## src/rtl/soc_ifc_fw_rst_sched_if.sv

```systemverilog
// soc_ifc_fw_rst_sched_if
// Groups the requester handshake and the boot-FSM handshake of the
// firmware-update-reset scheduler.
//   req_valid / req_wait_cycles       requester -> scheduler (level request, 8-bit wait per requester)
//   req_grant / req_done / req_err    scheduler -> requester (one-hot, 1-cycle pulses)
//   fw_update_rst / _wait_cycles      scheduler -> boot FSM
//   fw_update_rst_window, cptra_uc_rst_b  boot FSM -> scheduler
//   busy                              scheduler status, high outside IDLE
// The slave modport is the scheduler's view; master is the environment's view.
interface soc_ifc_fw_rst_sched_if #(
  parameter int unsigned NUM_REQ = 4
);
  logic [NUM_REQ-1:0]   req_valid;
  logic [NUM_REQ*8-1:0] req_wait_cycles;
  logic [NUM_REQ-1:0]   req_grant;
  logic [NUM_REQ-1:0]   req_done;
  logic [NUM_REQ-1:0]   req_err;
  logic                 fw_update_rst;
  logic [7:0]           fw_update_rst_wait_cycles;
  logic                 fw_update_rst_window;
  logic                 cptra_uc_rst_b;
  logic                 busy;

  modport slave (
    input  req_valid, req_wait_cycles, fw_update_rst_window, cptra_uc_rst_b,
    output req_grant, req_done, req_err, fw_update_rst, fw_update_rst_wait_cycles, busy
  );

  modport master (
    output req_valid, req_wait_cycles, fw_update_rst_window, cptra_uc_rst_b,
    input  req_grant, req_done, req_err, fw_update_rst, fw_update_rst_wait_cycles, busy
  );
endinterface

```

## src/rtl/soc_ifc_fw_rst_sched.sv

```systemverilog
// soc_ifc_fw_rst_sched
// Round-robin arbiter for firmware-update-reset requests. Each grant runs one
// complete fw-update-reset cycle on the boot FSM (request, reset window, uC
// release) and reports done or timeout back to the granted requester.
// Ports:
//   clk          core clock
//   cptra_rst_b  asynchronous active-low reset
//   bus          slave side of soc_ifc_fw_rst_sched_if (requesters + boot FSM)
module soc_ifc_fw_rst_sched #(
  parameter int unsigned NUM_REQ        = 4,
  parameter logic [7:0]  MIN_WAIT       = 8'd10,
  parameter logic [15:0] TIMEOUT_CYCLES = 16'd1024,
  parameter int unsigned TO_W           = 16
) (
  input  logic                  clk,
  input  logic                  cptra_rst_b,
  soc_ifc_fw_rst_sched_if.slave bus
);

  localparam int unsigned     IDW     = $clog2(NUM_REQ);
  localparam logic [IDW-1:0]  ID_LAST = IDW'(NUM_REQ - 32'd1);
  localparam logic [IDW-1:0]  ID_ONE  = IDW'(32'd1);
  localparam logic [IDW-1:0]  ID_ZERO = {IDW{1'b0}};
  localparam logic [TO_W-1:0] TO_LAST = TO_W'(TIMEOUT_CYCLES - 16'd1);
  localparam logic [TO_W-1:0] TO_ONE  = TO_W'(32'd1);
  localparam logic [TO_W-1:0] TO_ZERO = {TO_W{1'b0}};
  localparam logic [NUM_REQ-1:0] REQ_ZERO = {NUM_REQ{1'b0}};

  typedef enum logic [2:0] {
    ST_IDLE    = 3'd0,
    ST_ISSUE   = 3'd1,
    ST_WINDOW  = 3'd2,
    ST_RELEASE = 3'd3,
    ST_DONE    = 3'd4,
    ST_ERR     = 3'd5
  } state_e;

  // First requesting index at or above ptr, wrapping around.
  function automatic logic [IDW-1:0] rr_pick(input logic [NUM_REQ-1:0] req,
                                             input logic [IDW-1:0]     ptr);
    logic [IDW-1:0] pick;
    logic           hit;
    logic [31:0]    idx;
    pick = ptr;
    hit  = 1'b0;
    for (int unsigned k = 0; k < NUM_REQ; k++) begin
      idx = ((32'(ptr) + k) >= NUM_REQ) ? (32'(ptr) + k - NUM_REQ) : (32'(ptr) + k);
      if (!hit && req[IDW'(idx)]) begin
        hit  = 1'b1;
        pick = IDW'(idx);
      end
    end
    return pick;
  endfunction

  function automatic logic [NUM_REQ-1:0] to_onehot(input logic [IDW-1:0] id);
    logic [NUM_REQ-1:0] oh;
    for (int unsigned k = 0; k < NUM_REQ; k++) begin
      oh[k] = (IDW'(k) == id);
    end
    return oh;
  endfunction

  function automatic logic [IDW-1:0] next_id(input logic [IDW-1:0] id);
    return (id == ID_LAST) ? ID_ZERO : (id + ID_ONE);
  endfunction

  // Short wait counts are lifted to the boot FSM's minimum.
  function automatic logic [7:0] clamp_wc(input logic [7:0] wc);
    return (wc < MIN_WAIT) ? MIN_WAIT : wc;
  endfunction

  state_e             r_state, w_state_nxt;
  logic [IDW-1:0]     r_id, w_id_nxt;
  logic [IDW-1:0]     r_ptr, w_ptr_nxt;
  logic [TO_W-1:0]    r_to_cnt, w_to_cnt_nxt;
  logic [NUM_REQ-1:0] r_grant, w_grant_nxt;
  logic [NUM_REQ-1:0] r_done, w_done_nxt;
  logic [NUM_REQ-1:0] r_err, w_err_nxt;
  logic               r_fw_rst, w_fw_rst_nxt;
  logic [7:0]         r_wc, w_wc_nxt;
  logic               r_busy, w_busy_nxt;

  logic               w_arb_ok;
  logic [IDW-1:0]     w_win_id;
  logic [7:0]         w_win_wc;
  logic               w_to_hit;

  // Arbitration is held off while a cold/warm boot owns the uC reset.
  assign w_arb_ok = (|bus.req_valid) & bus.cptra_uc_rst_b & ~bus.fw_update_rst_window;
  assign w_win_id = rr_pick(bus.req_valid, r_ptr);
  assign w_win_wc = clamp_wc(bus.req_wait_cycles[{w_win_id, 3'b000} +: 8]);
  assign w_to_hit = (r_to_cnt == TO_LAST);

  // Next-state and next-output logic; exit conditions are tested before the timeout.
  always_comb begin
    w_state_nxt  = r_state;
    w_id_nxt     = r_id;
    w_ptr_nxt    = r_ptr;
    w_to_cnt_nxt = r_to_cnt;
    w_grant_nxt  = REQ_ZERO;
    w_done_nxt   = REQ_ZERO;
    w_err_nxt    = REQ_ZERO;
    w_fw_rst_nxt = 1'b0;
    w_wc_nxt     = r_wc;
    case (r_state)
      ST_IDLE: begin
        if (w_arb_ok) begin
          w_state_nxt  = ST_ISSUE;
          w_id_nxt     = w_win_id;
          w_wc_nxt     = w_win_wc;
          w_grant_nxt  = to_onehot(w_win_id);
          w_fw_rst_nxt = 1'b1;
          w_to_cnt_nxt = TO_ZERO;
        end else begin
          w_state_nxt  = ST_IDLE;
        end
      end
      ST_ISSUE: begin
        if (bus.fw_update_rst_window) begin
          w_state_nxt  = ST_WINDOW;
          w_to_cnt_nxt = TO_ZERO;
        end else if (w_to_hit) begin
          w_state_nxt  = ST_ERR;
          w_err_nxt    = to_onehot(r_id);
        end else begin
          w_fw_rst_nxt = 1'b1;
          w_to_cnt_nxt = r_to_cnt + TO_ONE;
        end
      end
      ST_WINDOW: begin
        if (!bus.fw_update_rst_window) begin
          w_state_nxt  = ST_RELEASE;
          w_to_cnt_nxt = TO_ZERO;
        end else if (w_to_hit) begin
          w_state_nxt  = ST_ERR;
          w_err_nxt    = to_onehot(r_id);
        end else begin
          w_to_cnt_nxt = r_to_cnt + TO_ONE;
        end
      end
      ST_RELEASE: begin
        if (bus.cptra_uc_rst_b) begin
          w_state_nxt  = ST_DONE;
          w_done_nxt   = to_onehot(r_id);
        end else if (w_to_hit) begin
          w_state_nxt  = ST_ERR;
          w_err_nxt    = to_onehot(r_id);
        end else begin
          w_to_cnt_nxt = r_to_cnt + TO_ONE;
        end
      end
      ST_DONE: begin
        w_ptr_nxt   = next_id(r_id);
        w_state_nxt = ST_IDLE;
      end
      ST_ERR: begin
        w_ptr_nxt   = next_id(r_id);
        w_state_nxt = ST_IDLE;
      end
      default: begin
        w_state_nxt = ST_IDLE;
      end
    endcase
    w_busy_nxt = (w_state_nxt != ST_IDLE);
  end

  // State, bookkeeping and registered outputs.
  always_ff @(posedge clk or negedge cptra_rst_b) begin
    if (!cptra_rst_b) begin
      r_state  <= ST_IDLE;
      r_id     <= ID_ZERO;
      r_ptr    <= ID_ZERO;
      r_to_cnt <= TO_ZERO;
      r_grant  <= REQ_ZERO;
      r_done   <= REQ_ZERO;
      r_err    <= REQ_ZERO;
      r_fw_rst <= 1'b0;
      r_wc     <= MIN_WAIT;
      r_busy   <= 1'b0;
    end else begin
      r_state  <= w_state_nxt;
      r_id     <= w_id_nxt;
      r_ptr    <= w_ptr_nxt;
      r_to_cnt <= w_to_cnt_nxt;
      r_grant  <= w_grant_nxt;
      r_done   <= w_done_nxt;
      r_err    <= w_err_nxt;
      r_fw_rst <= w_fw_rst_nxt;
      r_wc     <= w_wc_nxt;
      r_busy   <= w_busy_nxt;
    end
  end

  assign bus.req_grant                 = r_grant;
  assign bus.req_done                  = r_done;
  assign bus.req_err                   = r_err;
  assign bus.fw_update_rst             = r_fw_rst;
  assign bus.fw_update_rst_wait_cycles = r_wc;
  assign bus.busy                      = r_busy;

endmodule
```

## src/flat_wrapper.sv

```systemverilog
// flat-port wrapper written by rule: the top's interface ports become plain ports
module soc_ifc_fw_rst_sched_flat 
#(
  parameter int unsigned NUM_REQ        = 4,
  parameter logic [7:0]  MIN_WAIT       = 8'd10,
  parameter logic [15:0] TIMEOUT_CYCLES = 16'd1024,
  parameter int unsigned TO_W           = 16
)
  (clk, cptra_rst_b, bus_req_valid, bus_req_wait_cycles, bus_fw_update_rst_window, bus_cptra_uc_rst_b, bus_req_grant, bus_req_done, bus_req_err, bus_fw_update_rst, bus_fw_update_rst_wait_cycles, bus_busy);
  soc_ifc_fw_rst_sched_if #(.NUM_REQ(NUM_REQ)) bus_i ();
  input  logic clk;
  input  logic cptra_rst_b;
  input wire logic [$bits(bus_i.req_valid)-1:0] bus_req_valid;
  input wire logic [$bits(bus_i.req_wait_cycles)-1:0] bus_req_wait_cycles;
  input wire logic [$bits(bus_i.fw_update_rst_window)-1:0] bus_fw_update_rst_window;
  input wire logic [$bits(bus_i.cptra_uc_rst_b)-1:0] bus_cptra_uc_rst_b;
  output wire logic [$bits(bus_i.req_grant)-1:0] bus_req_grant;
  output wire logic [$bits(bus_i.req_done)-1:0] bus_req_done;
  output wire logic [$bits(bus_i.req_err)-1:0] bus_req_err;
  output wire logic [$bits(bus_i.fw_update_rst)-1:0] bus_fw_update_rst;
  output wire logic [$bits(bus_i.fw_update_rst_wait_cycles)-1:0] bus_fw_update_rst_wait_cycles;
  output wire logic [$bits(bus_i.busy)-1:0] bus_busy;
  assign bus_i.req_valid = bus_req_valid;
  assign bus_i.req_wait_cycles = bus_req_wait_cycles;
  assign bus_i.fw_update_rst_window = bus_fw_update_rst_window;
  assign bus_i.cptra_uc_rst_b = bus_cptra_uc_rst_b;
  assign bus_req_grant = bus_i.req_grant;
  assign bus_req_done = bus_i.req_done;
  assign bus_req_err = bus_i.req_err;
  assign bus_fw_update_rst = bus_i.fw_update_rst;
  assign bus_fw_update_rst_wait_cycles = bus_i.fw_update_rst_wait_cycles;
  assign bus_busy = bus_i.busy;
  soc_ifc_fw_rst_sched #(.NUM_REQ(NUM_REQ), .MIN_WAIT(MIN_WAIT), .TIMEOUT_CYCLES(TIMEOUT_CYCLES), .TO_W(TO_W)) u_core (.clk(clk), .cptra_rst_b(cptra_rst_b), .bus(bus_i));
endmodule
```

## config.mk

```make
export PLATFORM = asap7
export DESIGN_NAME = soc_ifc_fw_rst_sched_flat
export DESIGN_NICKNAME = d
export VERILOG_FILES = /design/src/rtl/soc_ifc_fw_rst_sched_if.sv /design/src/rtl/soc_ifc_fw_rst_sched.sv /design/src/flat_wrapper.sv
export SDC_FILE = /design/constraint.sdc
export NUM_CORES = 1
export LEC_CHECK = 0
export BUFFER_PORTS_ARGS = -buffer_cell BUFx4_ASAP7_75t_R
export CAP_MARGIN = 20
export CORE_MARGIN = 1
export CORE_UTILIZATION = 55
export CORNER = BC
export CTS_BUF_LIST = BUFx4_ASAP7_75t_R
export DETAILED_ROUTE_END_ITERATION = 8
export GPL_ROUTABILITY_DRIVEN = 0
export PLACE_DENSITY = 0.81
export SETUP_SLACK_MARGIN = 40.0
export SYNTH_ARGS = -nofsm -noshare
export SYNTH_HDL_FRONTEND = slang
export SYNTH_SLANG_ARGS = --single-unit
```

## constraint.sdc

```tcl
# times in ps, capacitances in fF
create_clock -name clk -period 435 [get_ports clk]
set_input_delay 21.75 -clock clk [delete_from_list [all_inputs] [get_ports clk]]
set_output_delay 21.75 -clock clk [all_outputs]
set_load 1 [all_outputs]
```

==> summary.txt <==
Run status
  • Status: finished with violations
  • Failing checks: negative hold slack

Detailed routing
  • Vias per cell: 6.57
  • M3 WL post-DR: 367 um
  • DR vias: approximately 3k
  • Routed M2 length: 258 um
  • DRT antenna net count: 0
  • Final wirelength: 731 um
  • WL/cell: between 1.5 and 2 um
  • Initial drt markers: 96
  • Drt pass-1 iters: 3
  • Routed wl M4: 62 um
  • Residual DRC: 0

Place
  • IO Port Bufs: 61
  • DP HPWL: 573 um
  • Cell Count Post-Placement: 435

Floorplanning
  • Die Y: 10.4 um
  • Die footprint: 109 um^2
  • Die width: between 10 and 15 um
  • # rows: 30
  • Initial core utilization: 57.5%
  • I/O pins: 62
  • Core Area: 67.8 um^2

Worst setup path
  • Worst path bufs/invs: 1
  • Crit-path max FO: 18
  • Startpoint types: register
  • Critical Path RT: 463 ps
  • Crit path max-delay family: compound AO/OA/AOI/OAI gates
  • Flop-to-flop setup slack: approximately 130 ps
  • CP Cell Sequence: INVx2 -> AO32x1 -> AO221x1 -> OR4x1 -> OA211x2 -> OR4x1 -> OA211x2 -> AOI21x1
  • Max incr delay on CP: 68 ps
  • Worst path arrival time: 337 ps
  • Critical Path End Type: register
  • Worst Path Class, Setup: register to register
  • Cell with the largest stage delay on the worst path: DFFASRHQNx1

Synth
  • Warnings from Yosys: 1
  • Top cell type by total area after synthesis: DFFASRHQNx1
  • Post-synthesis compound-gate area fraction: 17.9%
  • Post-Syn Area: 39.0 um^2
  • Top cells by area, synth: DFFASRHQNx1 (44%), AND2x2 (7.4%), AND3x1 (5.4%)
  • Share of the synthesized area in the top cell type: 43.7%
  • Main combinational cell family by area after synthesis: simple AND/OR/NAND/NOR gates
  • Count of different cell masters after synthesis: 32
  • Simple-Gate Fraction of Synth Area: between 20 and 30%
  • Seq cells post-synth: 45
  • Synth Instances: 284
  • Adder-cell share of the synthesized area: 0%
  • Sequential cell area fraction in the yosys report: around 44%
  • Mean Syn Cell Area: 0.137 um^2
  • XOR/XNOR Fraction of Synth Area: approximately 2.9%

Run
  • Max_cap viols: 0

Power
  • Peak supply drop: about 0.003 V
  • Tot Pwr: 0.609 mW
  • Power Density: approximately 13000 nW/um^2
  • Leak Pwr: 24.4 nW

Clock tree
  • Htree depth: 2
  • # resized after CTS: 0
  • Clock slew at reported path FFs: 18 ps
  • Hold buffers post-CTS: 1
  • CTS Buf Count: 5
  • Post-CTS Setup Bufs: 0
  • Clock buffer depth: 2
  • CTS root buf: BUFx4
  • Later-pin clock latency in the skew report: 43 ps
  • CTS Sinks: 45
  • TritonCTS clock tree: done

Final layout
  • Layout Cells excl Fill: 444
  • Final Core Density: 71.5%
  • Share of post-route cells with drive strength above 1: 36.2%
  • Most frequent cells in the layout: BUFx4 (67), DFFASRHQNx1 (45), TIEHIx1 (45)
  • Commonest non-fill, non-tap cell in the layout: BUFx4
  • Nets@finish: around 420
  • Ant diodes: 0
  • Area growth, synth to finish: 24.3%

Timing
  • Unrepaired setup endpoints after global routing: false
  • Skew final: 3.40 ps
  • Setup TNS: 0 ps
  • Actual slew at the worst max-slew pin: 112 ps
  • Fin. max-slew vios: 0
  • Final period util: 71.1%
  • Max Clk Rate: roughly 3.2 GHz
  • Period minus WS final: just over 300 ps
  • Slew HR: 64.9%
  • Min Hold Slack: -1.11 ps
  • Final Hold Vio Count: 1
  • Setup violators final: 0

Global route
  • Largest net degree at the start of global routing: 46
  • Tot GR Track Use: 8.30%
  • Vias in the first global route: 2752
  • Total grt overflow: 0
  • Global-route wire length before repair: 1190 um

Min path
  • Hold WC Path Type: input pin to asynchronous set/reset pin
-- registers in the layout, summed over array words and instances (netlist names) --
name                                  cells
u_core.bus.req_err                        4
u_core.bus.fw_update_rst                  1
u_core.bus.req_grant                      4
u_core.bus.fw_update_rst_wait_cycles      8
u_core.r_ptr                              2
u_core.bus.busy                           1
u_core.r_id                               2
u_core.bus.req_done                       4
u_core.r_state                            3
u_core.r_to_cnt                          16
-- worst paths after layout --
kind                                                         start                                       to  depth (start not counted)
max reg2reg                                        u_core.r_ptr[1]  u_core.bus.fw_update_rst_wait_cycles[1]                          8
min                                                    cptra_rst_b  u_core.bus.fw_update_rst_wait_cycles[7]                          2
max in group asynchronous                              cptra_rst_b  u_core.bus.fw_update_rst_wait_cycles[3]                          2
min reg2reg                u_core.bus.fw_update_rst_wait_cycles[1]  u_core.bus.fw_update_rst_wait_cycles[1]                          1
max                                                u_core.r_ptr[1]  u_core.bus.fw_update_rst_wait_cycles[1]                          8
min in group clk                                bus_cptra_uc_rst_b                          u_core.bus.busy                          3
-- metal layers --
metal | share of wire [%] | vias to the layer above | GRT usage (%)
M1 | - | 1133 | -
M2 | 35 | 1563 | 18.5
M3 | 50 | 172 | 16.5
M4 | 8.5 | 51 | 1.85
M5 | 5.9 | 0 | 3.80
M6 | 0 | 0 | 0
M7 | 0 | - | 0
-- cell usage after synthesis (all sizes together) --
| cell | count |
|---|---|
| AND2 | 33 |
| AND3 | 24 |
| AND4 | 2 |
| AO21 | 14 |
| AO22 | 3 |
| AO221 | 3 |
| AO31 | 1 |
| AO32 | 7 |
| AOI21 | 6 |
| AOI221 | 1 |
| BUF | 14 |
| DFFASRHQN | 45 |
| INV | 36 |
| NAND2 | 15 |
| NAND3 | 1 |
| NOR2 | 7 |
| NOR3 | 1 |
| OA21 | 5 |
| OA211 | 13 |
| OAI21 | 8 |
| OR2 | 7 |
| OR3 | 11 |
| OR4 | 18 |
| OR5 | 1 |
| TIEHI | 1 |
| XNOR2 | 1 |
| XOR2 | 6 |
-- final cells by class --
cell class	count	area, um^2
fill	375	19.3
multi-input combinational	188	19.1
sequential	45	17.1
timing repair buffer	62	6.30
tie	45	1.97
tap	60	1.75
inverter	36	1.59
clock buffer	6	0.612
clock inverter	2	0.131
-- kinds of logic (layout without fill, tap and decap cells) --
| logic type | Yosys count | after routing |
|---|---|---|
| other cells | 1 | 45 |
| compound gates | 61 | 61 |
| xor+xnor | 7 | 7 |
| flops | 45 | 45 |
| buf+inv | 50 | 106 |
| simple gates | 120 | 120 |
-- through the flow --
stage / hold slack [ps] / area (um^2) / setup slack [ps]
6_report: -1.11 / 48.5 / 126
5_1_grt: 1.66 / 48.5 / 120
3_5_place_dp: 39.7 / 47.7 / 131
2_1_floorplan: -4.04 / 40.9 / 169
3_3_place_gp: 40.3 / 47.7 / 134
4_1_cts: 5.77 / 48.5 / 128
-- power breakdown --
group | internal [mW] | switching, mW | leakage [nW]
registers | 0.163 | 0.0439 | 4.78
clock network | 0.0350 | 0.0491 | 0.538
logic | 0.170 | 0.149 | 19.1
total | 0.368 | 0.242 | 24.4
Power figures use the tool's default switching activity.
